$ cat config.mk
export PLATFORM = asap7
export DESIGN_NAME = maze_walker
export DESIGN_NICKNAME = d
export VERILOG_FILES = /design/src/rtl/maze_pkg.sv /design/src/rtl/maze_dir_stack.sv /design/src/rtl/maze_walker.sv
export SDC_FILE = /design/constraint.sdc
export NUM_CORES = 1
export LEC_CHECK = 0
export BUFFER_PORTS_ARGS = -buffer_cell BUFx2_ASAP7_75t_R
export CORE_UTILIZATION = 40
export CORNER = BC
export DETAILED_ROUTE_END_ITERATION = 6
export GPL_ROUTABILITY_DRIVEN = 0
export SETUP_SLACK_MARGIN = 10.0
export SLEW_MARGIN = 5
export SYNTH_ARGS = -nofsm -noshare
export SYNTH_HDL_FRONTEND = slang
export SYNTH_SLANG_ARGS = --single-unit
$ cat constraint.sdc
# times in ps, capacitances in fF
create_clock -name clk -period 321 [get_ports clk]
set_clock_uncertainty 5 [all_clocks]
set_input_delay 64.2 -clock clk [delete_from_list [all_inputs] [get_ports clk]]
set_output_delay 64.2 -clock clk [all_outputs]
set_load 3 [all_outputs]
$ cat src/rtl/maze_pkg.sv
// Shared definitions for the maze walker: direction codes, FSM states and cell values.
package maze_pkg;

  localparam int COORD_W_DEFAULT = 4;

  localparam logic [1:0] DIR_RIGHT = 2'd0;
  localparam logic [1:0] DIR_DOWN  = 2'd1;
  localparam logic [1:0] DIR_LEFT  = 2'd2;
  localparam logic [1:0] DIR_UP    = 2'd3;

  localparam logic CELL_FREE = 1'b0;
  localparam logic CELL_WALL = 1'b1;

  typedef enum logic [2:0] {
    ST_IDLE,
    ST_MARK,
    ST_PROBE,
    ST_CHECK,
    ST_BACK,
    ST_DONE,
    ST_FAIL
  } state_t;

endpackage

$ cat src/rtl/maze_dir_stack.sv
// LIFO of 2-bit directions taken on the way forward; popped while backtracking.
module maze_dir_stack #(
  parameter int DEPTH = 256,
  parameter int W     = 2
) (
  input  logic         clk,
  input  logic         rst,
  input  logic         clear,
  input  logic         push,
  input  logic [W-1:0] push_data,
  input  logic         pop,
  output logic [W-1:0] top,
  output logic         empty,
  output logic         full
);

  localparam int AW = $clog2(DEPTH);

  logic [W-1:0]  mem [DEPTH];
  logic [AW:0]   ptr;
  logic [AW-1:0] top_idx;

  assign top_idx = ptr[AW-1:0] - AW'(1);
  assign top     = mem[top_idx];
  assign empty   = (ptr == '0);
  assign full    = (ptr == (AW+1)'(DEPTH));

  always_ff @(posedge clk) begin
    if (rst || clear) begin
      ptr <= '0;
    end else if (push && !full) begin
      ptr <= ptr + 1'b1;
    end else if (pop && !empty) begin
      ptr <= ptr - 1'b1;
    end
  end

  // Storage needs no reset: an entry is only read after it has been pushed.
  always_ff @(posedge clk) begin
    if (push && !full) begin
      mem[ptr[AW-1:0]] <= push_data;
    end
  end

endmodule

$ cat src/rtl/maze_walker.sv
// Depth-first rat-in-maze solver driving a single-bit maze memory with one-cycle read latency.
module maze_walker
  import maze_pkg::*;
#(
  parameter int COORD_W = COORD_W_DEFAULT,
  parameter int START_X = 0,
  parameter int START_Y = 0,
  parameter int GOAL_X  = 15,
  parameter int GOAL_Y  = 15
) (
  input  logic               clk,
  input  logic               rst,
  input  logic               start,
  output logic               mem_rd,
  output logic               mem_wr,
  output logic [COORD_W-1:0] mem_x,
  output logic [COORD_W-1:0] mem_y,
  output logic               mem_din,
  input  logic               mem_dout,
  output logic [COORD_W-1:0] cur_x,
  output logic [COORD_W-1:0] cur_y,
  output logic               move_valid,
  output logic [1:0]         move_dir,
  output logic               busy,
  output logic               done,
  output logic               fail
);

  localparam logic [COORD_W-1:0] SX    = COORD_W'(START_X);
  localparam logic [COORD_W-1:0] SY    = COORD_W'(START_Y);
  localparam logic [COORD_W-1:0] GX    = COORD_W'(GOAL_X);
  localparam logic [COORD_W-1:0] GY    = COORD_W'(GOAL_Y);
  localparam logic [COORD_W-1:0] MAX_C = '1;

  state_t             state, state_d;
  logic [1:0]         dir, dir_d;
  logic [COORD_W-1:0] cur_x_d, cur_y_d;
  logic               mv_d;
  logic [1:0]         mv_dir_d;
  logic               stk_push, stk_pop, stk_clr;
  logic [1:0]         stk_top, back_dir;
  logic               stk_empty, stk_full;
  logic [COORD_W-1:0] nb_x, nb_y, bk_x, bk_y;
  logic               nb_oob;

  function automatic logic [2*COORD_W-1:0] step_xy(input logic [COORD_W-1:0] x,
                                                   input logic [COORD_W-1:0] y,
                                                   input logic [1:0] d);
    logic [COORD_W-1:0] nx, ny;
    nx = x;
    ny = y;
    case (d)
      DIR_RIGHT: nx = x + 1'b1;
      DIR_DOWN:  ny = y + 1'b1;
      DIR_LEFT:  nx = x - 1'b1;
      default:   ny = y - 1'b1;
    endcase
    return {nx, ny};
  endfunction

  function automatic logic edge_hit(input logic [COORD_W-1:0] x,
                                    input logic [COORD_W-1:0] y,
                                    input logic [1:0] d);
    case (d)
      DIR_RIGHT: return x == MAX_C;
      DIR_DOWN:  return y == MAX_C;
      DIR_LEFT:  return x == '0;
      default:   return y == '0;
    endcase
  endfunction

  assign {nb_x, nb_y} = step_xy(cur_x, cur_y, dir);
  assign nb_oob       = edge_hit(cur_x, cur_y, dir);
  // Backtracking retraces the popped move in reverse; that cell was entered from here, so no bound check.
  assign back_dir     = stk_top ^ 2'b10;
  assign {bk_x, bk_y} = step_xy(cur_x, cur_y, back_dir);

  maze_dir_stack #(
    .DEPTH (1 << (2 * COORD_W)),
    .W     (2)
  ) u_stack (
    .clk       (clk),
    .rst       (rst),
    .clear     (stk_clr),
    .push      (stk_push),
    .push_data (dir),
    .pop       (stk_pop),
    .top       (stk_top),
    .empty     (stk_empty),
    .full      (stk_full)
  );

  always_comb begin
    state_d  = state;
    dir_d    = dir;
    cur_x_d  = cur_x;
    cur_y_d  = cur_y;
    mv_d     = 1'b0;
    mv_dir_d = move_dir;
    stk_push = 1'b0;
    stk_pop  = 1'b0;
    stk_clr  = 1'b0;
    mem_rd   = 1'b0;
    mem_wr   = 1'b0;
    mem_din  = 1'b0;
    mem_x    = '0;
    mem_y    = '0;
    unique case (state)
      ST_IDLE, ST_DONE, ST_FAIL: begin
        if (start) begin
          cur_x_d = SX;
          cur_y_d = SY;
          dir_d   = DIR_RIGHT;
          stk_clr = 1'b1;
          state_d = ST_MARK;
        end
      end
      ST_MARK: begin
        mem_wr  = 1'b1;
        mem_din = CELL_WALL;
        mem_x   = cur_x;
        mem_y   = cur_y;
        state_d = (cur_x == GX && cur_y == GY) ? ST_DONE : ST_PROBE;
      end
      ST_PROBE: begin
        if (nb_oob) begin
          if (dir == DIR_UP) state_d = ST_BACK;
          else               dir_d   = dir + 1'b1;
        end else begin
          mem_rd  = 1'b1;
          mem_x   = nb_x;
          mem_y   = nb_y;
          state_d = ST_CHECK;
        end
      end
      ST_CHECK: begin
        if (mem_dout == CELL_FREE) begin
          stk_push = !stk_full;
          cur_x_d  = nb_x;
          cur_y_d  = nb_y;
          mv_d     = 1'b1;
          mv_dir_d = dir;
          dir_d    = DIR_RIGHT;
          state_d  = ST_MARK;
        end else if (dir == DIR_UP) begin
          state_d = ST_BACK;
        end else begin
          dir_d   = dir + 1'b1;
          state_d = ST_PROBE;
        end
      end
      ST_BACK: begin
        if (stk_empty) begin
          state_d = ST_FAIL;
        end else begin
          stk_pop  = 1'b1;
          cur_x_d  = bk_x;
          cur_y_d  = bk_y;
          mv_d     = 1'b1;
          mv_dir_d = back_dir;
          if (stk_top != DIR_UP) begin
            dir_d   = stk_top + 1'b1;
            state_d = ST_PROBE;
          end
        end
      end
      default: state_d = ST_IDLE;
    endcase
  end

  always_ff @(posedge clk) begin
    if (rst) begin
      state      <= ST_IDLE;
      dir        <= DIR_RIGHT;
      cur_x      <= '0;
      cur_y      <= '0;
      move_valid <= 1'b0;
      move_dir   <= 2'd0;
    end else begin
      state      <= state_d;
      dir        <= dir_d;
      cur_x      <= cur_x_d;
      cur_y      <= cur_y_d;
      move_valid <= mv_d;
      move_dir   <= mv_dir_d;
    end
  end

  assign busy = (state == ST_MARK) || (state == ST_PROBE) ||
                (state == ST_CHECK) || (state == ST_BACK);
  assign done = (state == ST_DONE);
  assign fail = (state == ST_FAIL);

endmodule

# Yosys cells after proc, flatten, opt, wreduce, memory -nomap -nowiden
# Memory sizes are Yosys's and may differ from the RTL's.
# Index checks and enable logic that the tools add are counted.
word_totals:
  reg_bits: 25
  ram_bits: 512
  in_bits: 4
  out_inout_bits: 25
  mem_count: 1
mem_list:
  columns: ["memory", "words", "word_bits", "read_ports", "rd_ports_with_merged_regs", "write_ports", "line_no", "rtl"]
  rows:
  - ["u_stack.mem", 256, 2, 1, 0, 1, "maze_dir_stack.sv:19", "logic [W-1:0] mem [DEPTH];"]
classes:
  addsub: 9
  n_eq_ne: 24
  mux: 50
  n_bitwise: 1
  n_reduce_logical: 27
op_table:
  columns: ["cell", "n"]
  rows:
  - ["case mux 4 bit (2 select lines)", 6]
  - ["two-way mux 4 bit", 7]
  - ["two-way mux 3 bit", 8]
  - ["case mux 4 bit (3 select lines)", 2]
  - ["two-way mux 9 bit", 2]
  - ["two-way mux 2 bit", 8]
  - ["case mux 3 bit (5 select lines)", 1]
  - ["AND reduction 5 bit", 3]
  - ["!= test 2 bit, second input constant", 7]
  - ["two-way mux 1 bit", 12]
  - ["adder 9 x 1 -> 9 bit, second input constant", 1]
  - ["equality test 3 bit, second input constant", 3]
  - ["equality test 9 bit, second input constant", 1]
  - ["zero test 9 bit", 1]
  - ["subtractor 9 x 1 -> 9 bit, second input constant", 1]
  - ["adder 4 x 1 -> 4 bit, second input constant", 2]
  - ["equality test 4 bit, second input constant", 2]
  - ["zero test 4 bit", 2]
  - ["case mux 2 bit (4 select lines)", 1]
  - ["subtractor 4 x 1 -> 4 bit, second input constant", 2]
  - ["subtractor 8 x 1 -> 8 bit, second input constant", 1]
  - ["equality test 2 bit, second input constant", 3]
  - ["equality test 3 x 2 -> 1 bit, second input constant", 2]
  - ["AND reduction 3 bit", 2]
  - ["20 further kinds", 31]

# Longest topological paths before layout
# An unclocked memory read counts as a cell.
depth:
  depth_word: 8
  mapped_depth: 15

# Hierarchy
# From an unflattened synthesis, not the netlist that was laid out.
hier_totals:
  cells_unflattened: 3364
  hier_area_um2: 409.975
modules_own_cells:
  columns: ["mod", "n_inst", "cells_per_inst", "area_each_um2", "seq_area_each_um2"]
  rows:
  - ["maze_dir_stack", 1, 3132, 384.139, 151.924]
  - ["maze_walker", 1, 232, 25.836, 4.666]

# Worst setup path after synthesis
# No wires, ideal clock.
synth_path:
  kind: "register to register"
  from: "register u_stack.ptr[0]"
  to: "register state[1]"
  setup_ps: 10.1
  t_arrival_ps: 342.7
  t_required_ps: 305.9
  path_slack_ps: -36.8
  path_stages_with_launch: 16
  path_buffers: 4
  period_less_slack_ps: 357.8
  path_cell_list: "DFFHQNx1 -> BUFx4f -> INVx3 -> AND2x2 -> BUFx3 -> BUFx2 -> AOI211x1 -> AO21x1 -> AND4x1 -> AO22x1 -> OA33x2 -> AND3x1 -> BUFx6f -> AO21x1 -> OR5x1 -> OA211x2"
synth_via:
  elab_chain_cells: 5
synth_lines:
  columns: ["item", "line_no", "rtl"]
  rows:
  - ["start: declaration", "maze_dir_stack.sv:20", "logic [AW:0] ptr;"]
  - ["start signal: assignment", "maze_dir_stack.sv:32", "ptr <= ptr + 1'b1;"]
  - ["start signal: assignment", "maze_dir_stack.sv:34", "ptr <= ptr - 1'b1;"]
  - ["subtractor 8 x 1 -> 8 bit", "maze_dir_stack.sv:23", "assign top_idx = ptr[AW-1:0] - AW'(1);"]
  - ["memory read (256 x 2 bit)", null, null]
  - ["!= test 2 bit", "maze_walker.sv:161", "if (stk_top != DIR_UP) begin"]
  - ["!= test 3 x 2 -> 1 bit (no line)", null, null]
  - ["AND reduction 3 bit (no line)", null, null]
  - ["end signal: assignment", "maze_walker.sv:180", "state <= state_d;"]
  - ["end: declaration", "maze_walker.sv:35", "state_t state, state_d;"]
# Parallel ways exist; a longest one is shown, timed or not.
# A chain may end at the register's enable or synchronous reset.

# Worst setup path after layout
layout_path:
  from: "register u_stack.ptr[2]"
  to: "register cur_x[3]"
layout_via:
  elab_chain_cells: 7
layout_lines:
  columns: ["item", "line_no", "rtl"]
  rows:
  - ["subtractor 8 x 1 -> 8 bit", "maze_dir_stack.sv:23", null]
  - ["memory read (256 x 2 bit)", null, null]
  - ["inverter 1 bit (no line)", null, null]
  - ["equality test 2 bit or zero test 2 bit (tied branches)", "maze_walker.sv:52", "case (d)"]
  - ["case mux 4 bit (2 select lines)", "maze_walker.sv:52", null]
  - ["two-way mux 4 bit", "maze_walker.sv:153", "if (stk_empty) begin"]
  - ["case mux 4 bit (3 select lines)", "maze_walker.sv:108", "unique case (state)"]
  - ["end signal: assignment", "maze_walker.sv:182", "cur_x <= cur_x_d;"]
  - ["end: declaration", "maze_walker.sv:20", "output logic [COORD_W-1:0] cur_x,"]
# Parallel ways exist; a longest one is shown, timed or not. The select of a mux whose other input is x is not followed.

==> metrics.cfg <==
[yosys]
yosysWarningCount = 1
yosys_register_bits = 537
synthArstFlopShare = 0
syn_inst = 3267
synth_seq_area_share = 0.373
syn-num-nets = 3272
ys_types = 41
syn_area_um2 = 420
synth_ff_type = DFFHQNx1
syn_area_per_cell_um2 = 0.128

[sta]
final-setup-viol-count = 105
drv_slew = 0
rsz0062_at_grt = true
fin_hold_ws_ps = 14.7
period_share = 1.19
hold_violations = 0
worst_pin_slew_ps = 318
post-route-min-period_ps = 383
relSlewSlack = 0.00604
fmax_ghz = 2.61
worst_slack_ps = -61.6

[pwr]
cell_internal_pwr_mw = 5.00
comb_power_share = 0.367
p_switching_mw = 2.47
pwr-share-seq = 0.355
p_sw_frac = 0.331
pwr-share-clk = 0.278
power_density_nw_per_um2 = 16300
leakage_nw = 359
vdd_ir_drop_max_uv = 8820

[floorplan]
ioPinCount = 29
start_util = 0.404
die_x_um = 34.4
design.core.area_um2 = 1040
die_h_um = 34.4
rows = 119
dieArea_um2 = 1180

[global_route]
grt_max_degree = 152
overflow = 0
grt_pass1_vias = 28300
grt_pass1_wl_um = 16000
track_usage = 0.105

[worst_hold_path]
hold_class = input pin to register
hold_start = rst
whs_path_depth = 4
whs_endpoint = dir[1]

[cts]
cts-root-buf = BUFx8
tritoncts_num_sinks = 537
h-tree-depth = 1
path_clk_slew_ps = 15
numCtsBuffers = 29
clk_latency_ps = 81
cts_tree = built
cts_buffer_depth = 3

[critical_path]
endpoint_kind = register
worst-r2r-cell-count = 15
required_ps = 385
ff2ff_setup_slack_ps = -62
critical_path_arrival_ps = 446
worstSetupPathType = register to register
startpoint_type = register
cp_max_fo = 22
timing.rr.end = cur_x[3]
startpoint = u_stack.ptr[2]
r2r-start = u_stack.ptr[2]

[placed_design]
io_buffers = 28
dpl.hpwl_um = 6900

[layout]
diodes = 0
drive_gt1_frac = 0.223
area_growth_syn_to_layout_pct = 9.44
nNetsFinal = 3276
final_cell_mix = AND3x1, DFFHQNx1, AOI21x1, NAND2x1, AO21x1
final_common_cell = AND3x1
n_fill_cell = 4873
post-route-util = 0.442

[run]
maxCapViolations = 0

[drt]
viasPerCell = 8.61
drt_iter0_drc = 838
drc_errors = 0
vias = 30900
antenna_left = 0
avgRoutedWirePerCell_um = 2.99
dr.pass1.iters = 4
routed_wl_um = 10800

[outcome]
outcome = finished, violations left
violations = negative setup slack

[synth_stat cells (2+ instances only)]
| cell | instances | area [um^2] |
|---|---|---|
| NAND2x1 | 319 | 27.9 |
| AO21x1 | 242 | 21.2 |
| NAND3x1 | 2 | 0.321 |
| AND5x1 | 15 | 1.75 |
| BUFx3 | 9 | 0.787 |
| XOR2x2 | 2 | 0.321 |
| XNOR2x2 | 28 | 4.49 |
| AO221x1 | 3 | 0.437 |
| AOI211x1 | 99 | 17.3 |
| OR2x2 | 12 | 1.05 |
| INVx1 | 63 | 2.76 |
| BUFx6f | 4 | 0.583 |
| OA33x2 | 2 | 0.292 |
| BUFx2 | 340 | 24.8 |
| AND4x1 | 108 | 11.0 |
| BUFx4f | 2 | 0.233 |
| OR4x1 | 2 | 0.204 |
| AND3x1 | 617 | 54.0 |
| DFFHQNx1 | 537 | 157 |
| NOR2x1 | 29 | 2.54 |
| OA211x2 | 43 | 5.02 |
| AND2x2 | 167 | 14.6 |
| OR3x1 | 33 | 2.89 |
| OR5x1 | 3 | 0.350 |
| XNOR2x1 | 2 | 0.350 |
| AOI21x1 | 501 | 58.4 |
| OAI21x1 | 3 | 0.350 |
| OA21x2 | 44 | 4.49 |
| AO32x1 | 19 | 2.22 |
| AO22x1 | 6 | 0.787 |
[logic make-up (layout without fill, tap and decap cells)]
| group | after synthesis | count (layout) | synth area share |
|---|---|---|---|
| and+or+nand+nor | 1312 | 1312 | 0.280 |
| DFF | 537 | 537 | 0.373 |
| adders and majority gates | 1 | 1 | 0.000486 |
| xor gates and xnor gates | 32 | 32 | 0.0123 |
| buffers and inverters | 420 | 446 | 0.0698 |
| AOI/OAI and AO/OA | 965 | 965 | 0.264 |
[power groups by stage]
stage / Sequential, mW / Combinational [mW] / Clock [mW]
floorplan: 2.73 / 1.77 / 0
global placement: 2.75 / 2.24 / 0
detailed placement: 2.75 / 2.25 / 0
CTS: 2.65 / 2.62 / 2.08
global route: 2.65 / 2.82 / 2.15
finish: 2.65 / 2.74 / 2.08
[layout make-up]
cell class                      count  area [um^2]  area share
Clock inverter                      6        0.787     0.00171
Inverter                           65         3.05     0.00664
Clock buffer                       47         12.7      0.0276
Tap cell                          298         8.69      0.0189
Sequential cell                   537          157       0.341
Multi-Input combinational cell   2310          237       0.517
Timing Repair Buffer              328         39.9      0.0869
[worst max path at each step]
stage                           to  slack (ps)  cells past startpoint
after floorplan           cur_y[3]         -34                     15
after global placement    state[1]         -70                     13
after detailed placement  state[1]         -69                     13
after CTS                 mem_y[0]         -51                      9
after global routing      cur_x[3]         -63                     17
final                     cur_x[3]         -62                     15
[registers in the layout, summed over array words and instances, names as in the netlist]
register / flops
move_valid: 1
dir: 2
u_stack.ptr: 9
u_stack.mem: 512
state: 3
move_dir: 2
cur_x: 4
cur_y: 4
[metal layers]
metal,share of wire,GRT usage,vias up,routed length (um)
M4,0.087,0.0157,106,939
M5,0.014,0.0130,0,149
M1,-,-,11500,-
M3,0.52,0.231,1640,5600
M7,0,0,-,0
M2,0.38,0.247,17700,4060
M6,0,0,0,0
[critical path: stages (launching register included)]
cell and delay [ps]:
DFFHQNx2 58, BUFx3 21, BUFx3 16, BUFx6f 18, AND2x4 22, AO32x1 24, AOI21x1 10, AO21x1 16
AND5x1 34, OA33x2 29, BUFx3 15, AOI21x1 13, BUFx3 19, OR3x1 23, NAND2x1 10, OA211x2 19
[repair_timing]
item / CTS / global route
setup buffers: 43 / 19
setup endpoints to repair: 156 / 155
hold buffers: 2 / 0
pin swaps: 49 / 58
endpoints found under the hold margin: 2 / 0
cloned: 22 / 6
resized for setup: 163 / 45
[metrics by stage]
stage                     std cells  area, um^2  setup slack [ps]  TNS (ps)  power [mW]
after CTS                      3569         455             -51.0      -949        7.36
after detailed placement       3449         428             -68.8     -4142        4.99
after global routing           3591         459             -63.4     -2043        7.62
final                          3591         459             -61.6     -1413        7.47
after global placement         3449         428             -70.0     -3727        4.99
after floorplan                3267         420             -33.7      -273        4.49
Note: power is estimated with default switching activity, not from simulation.
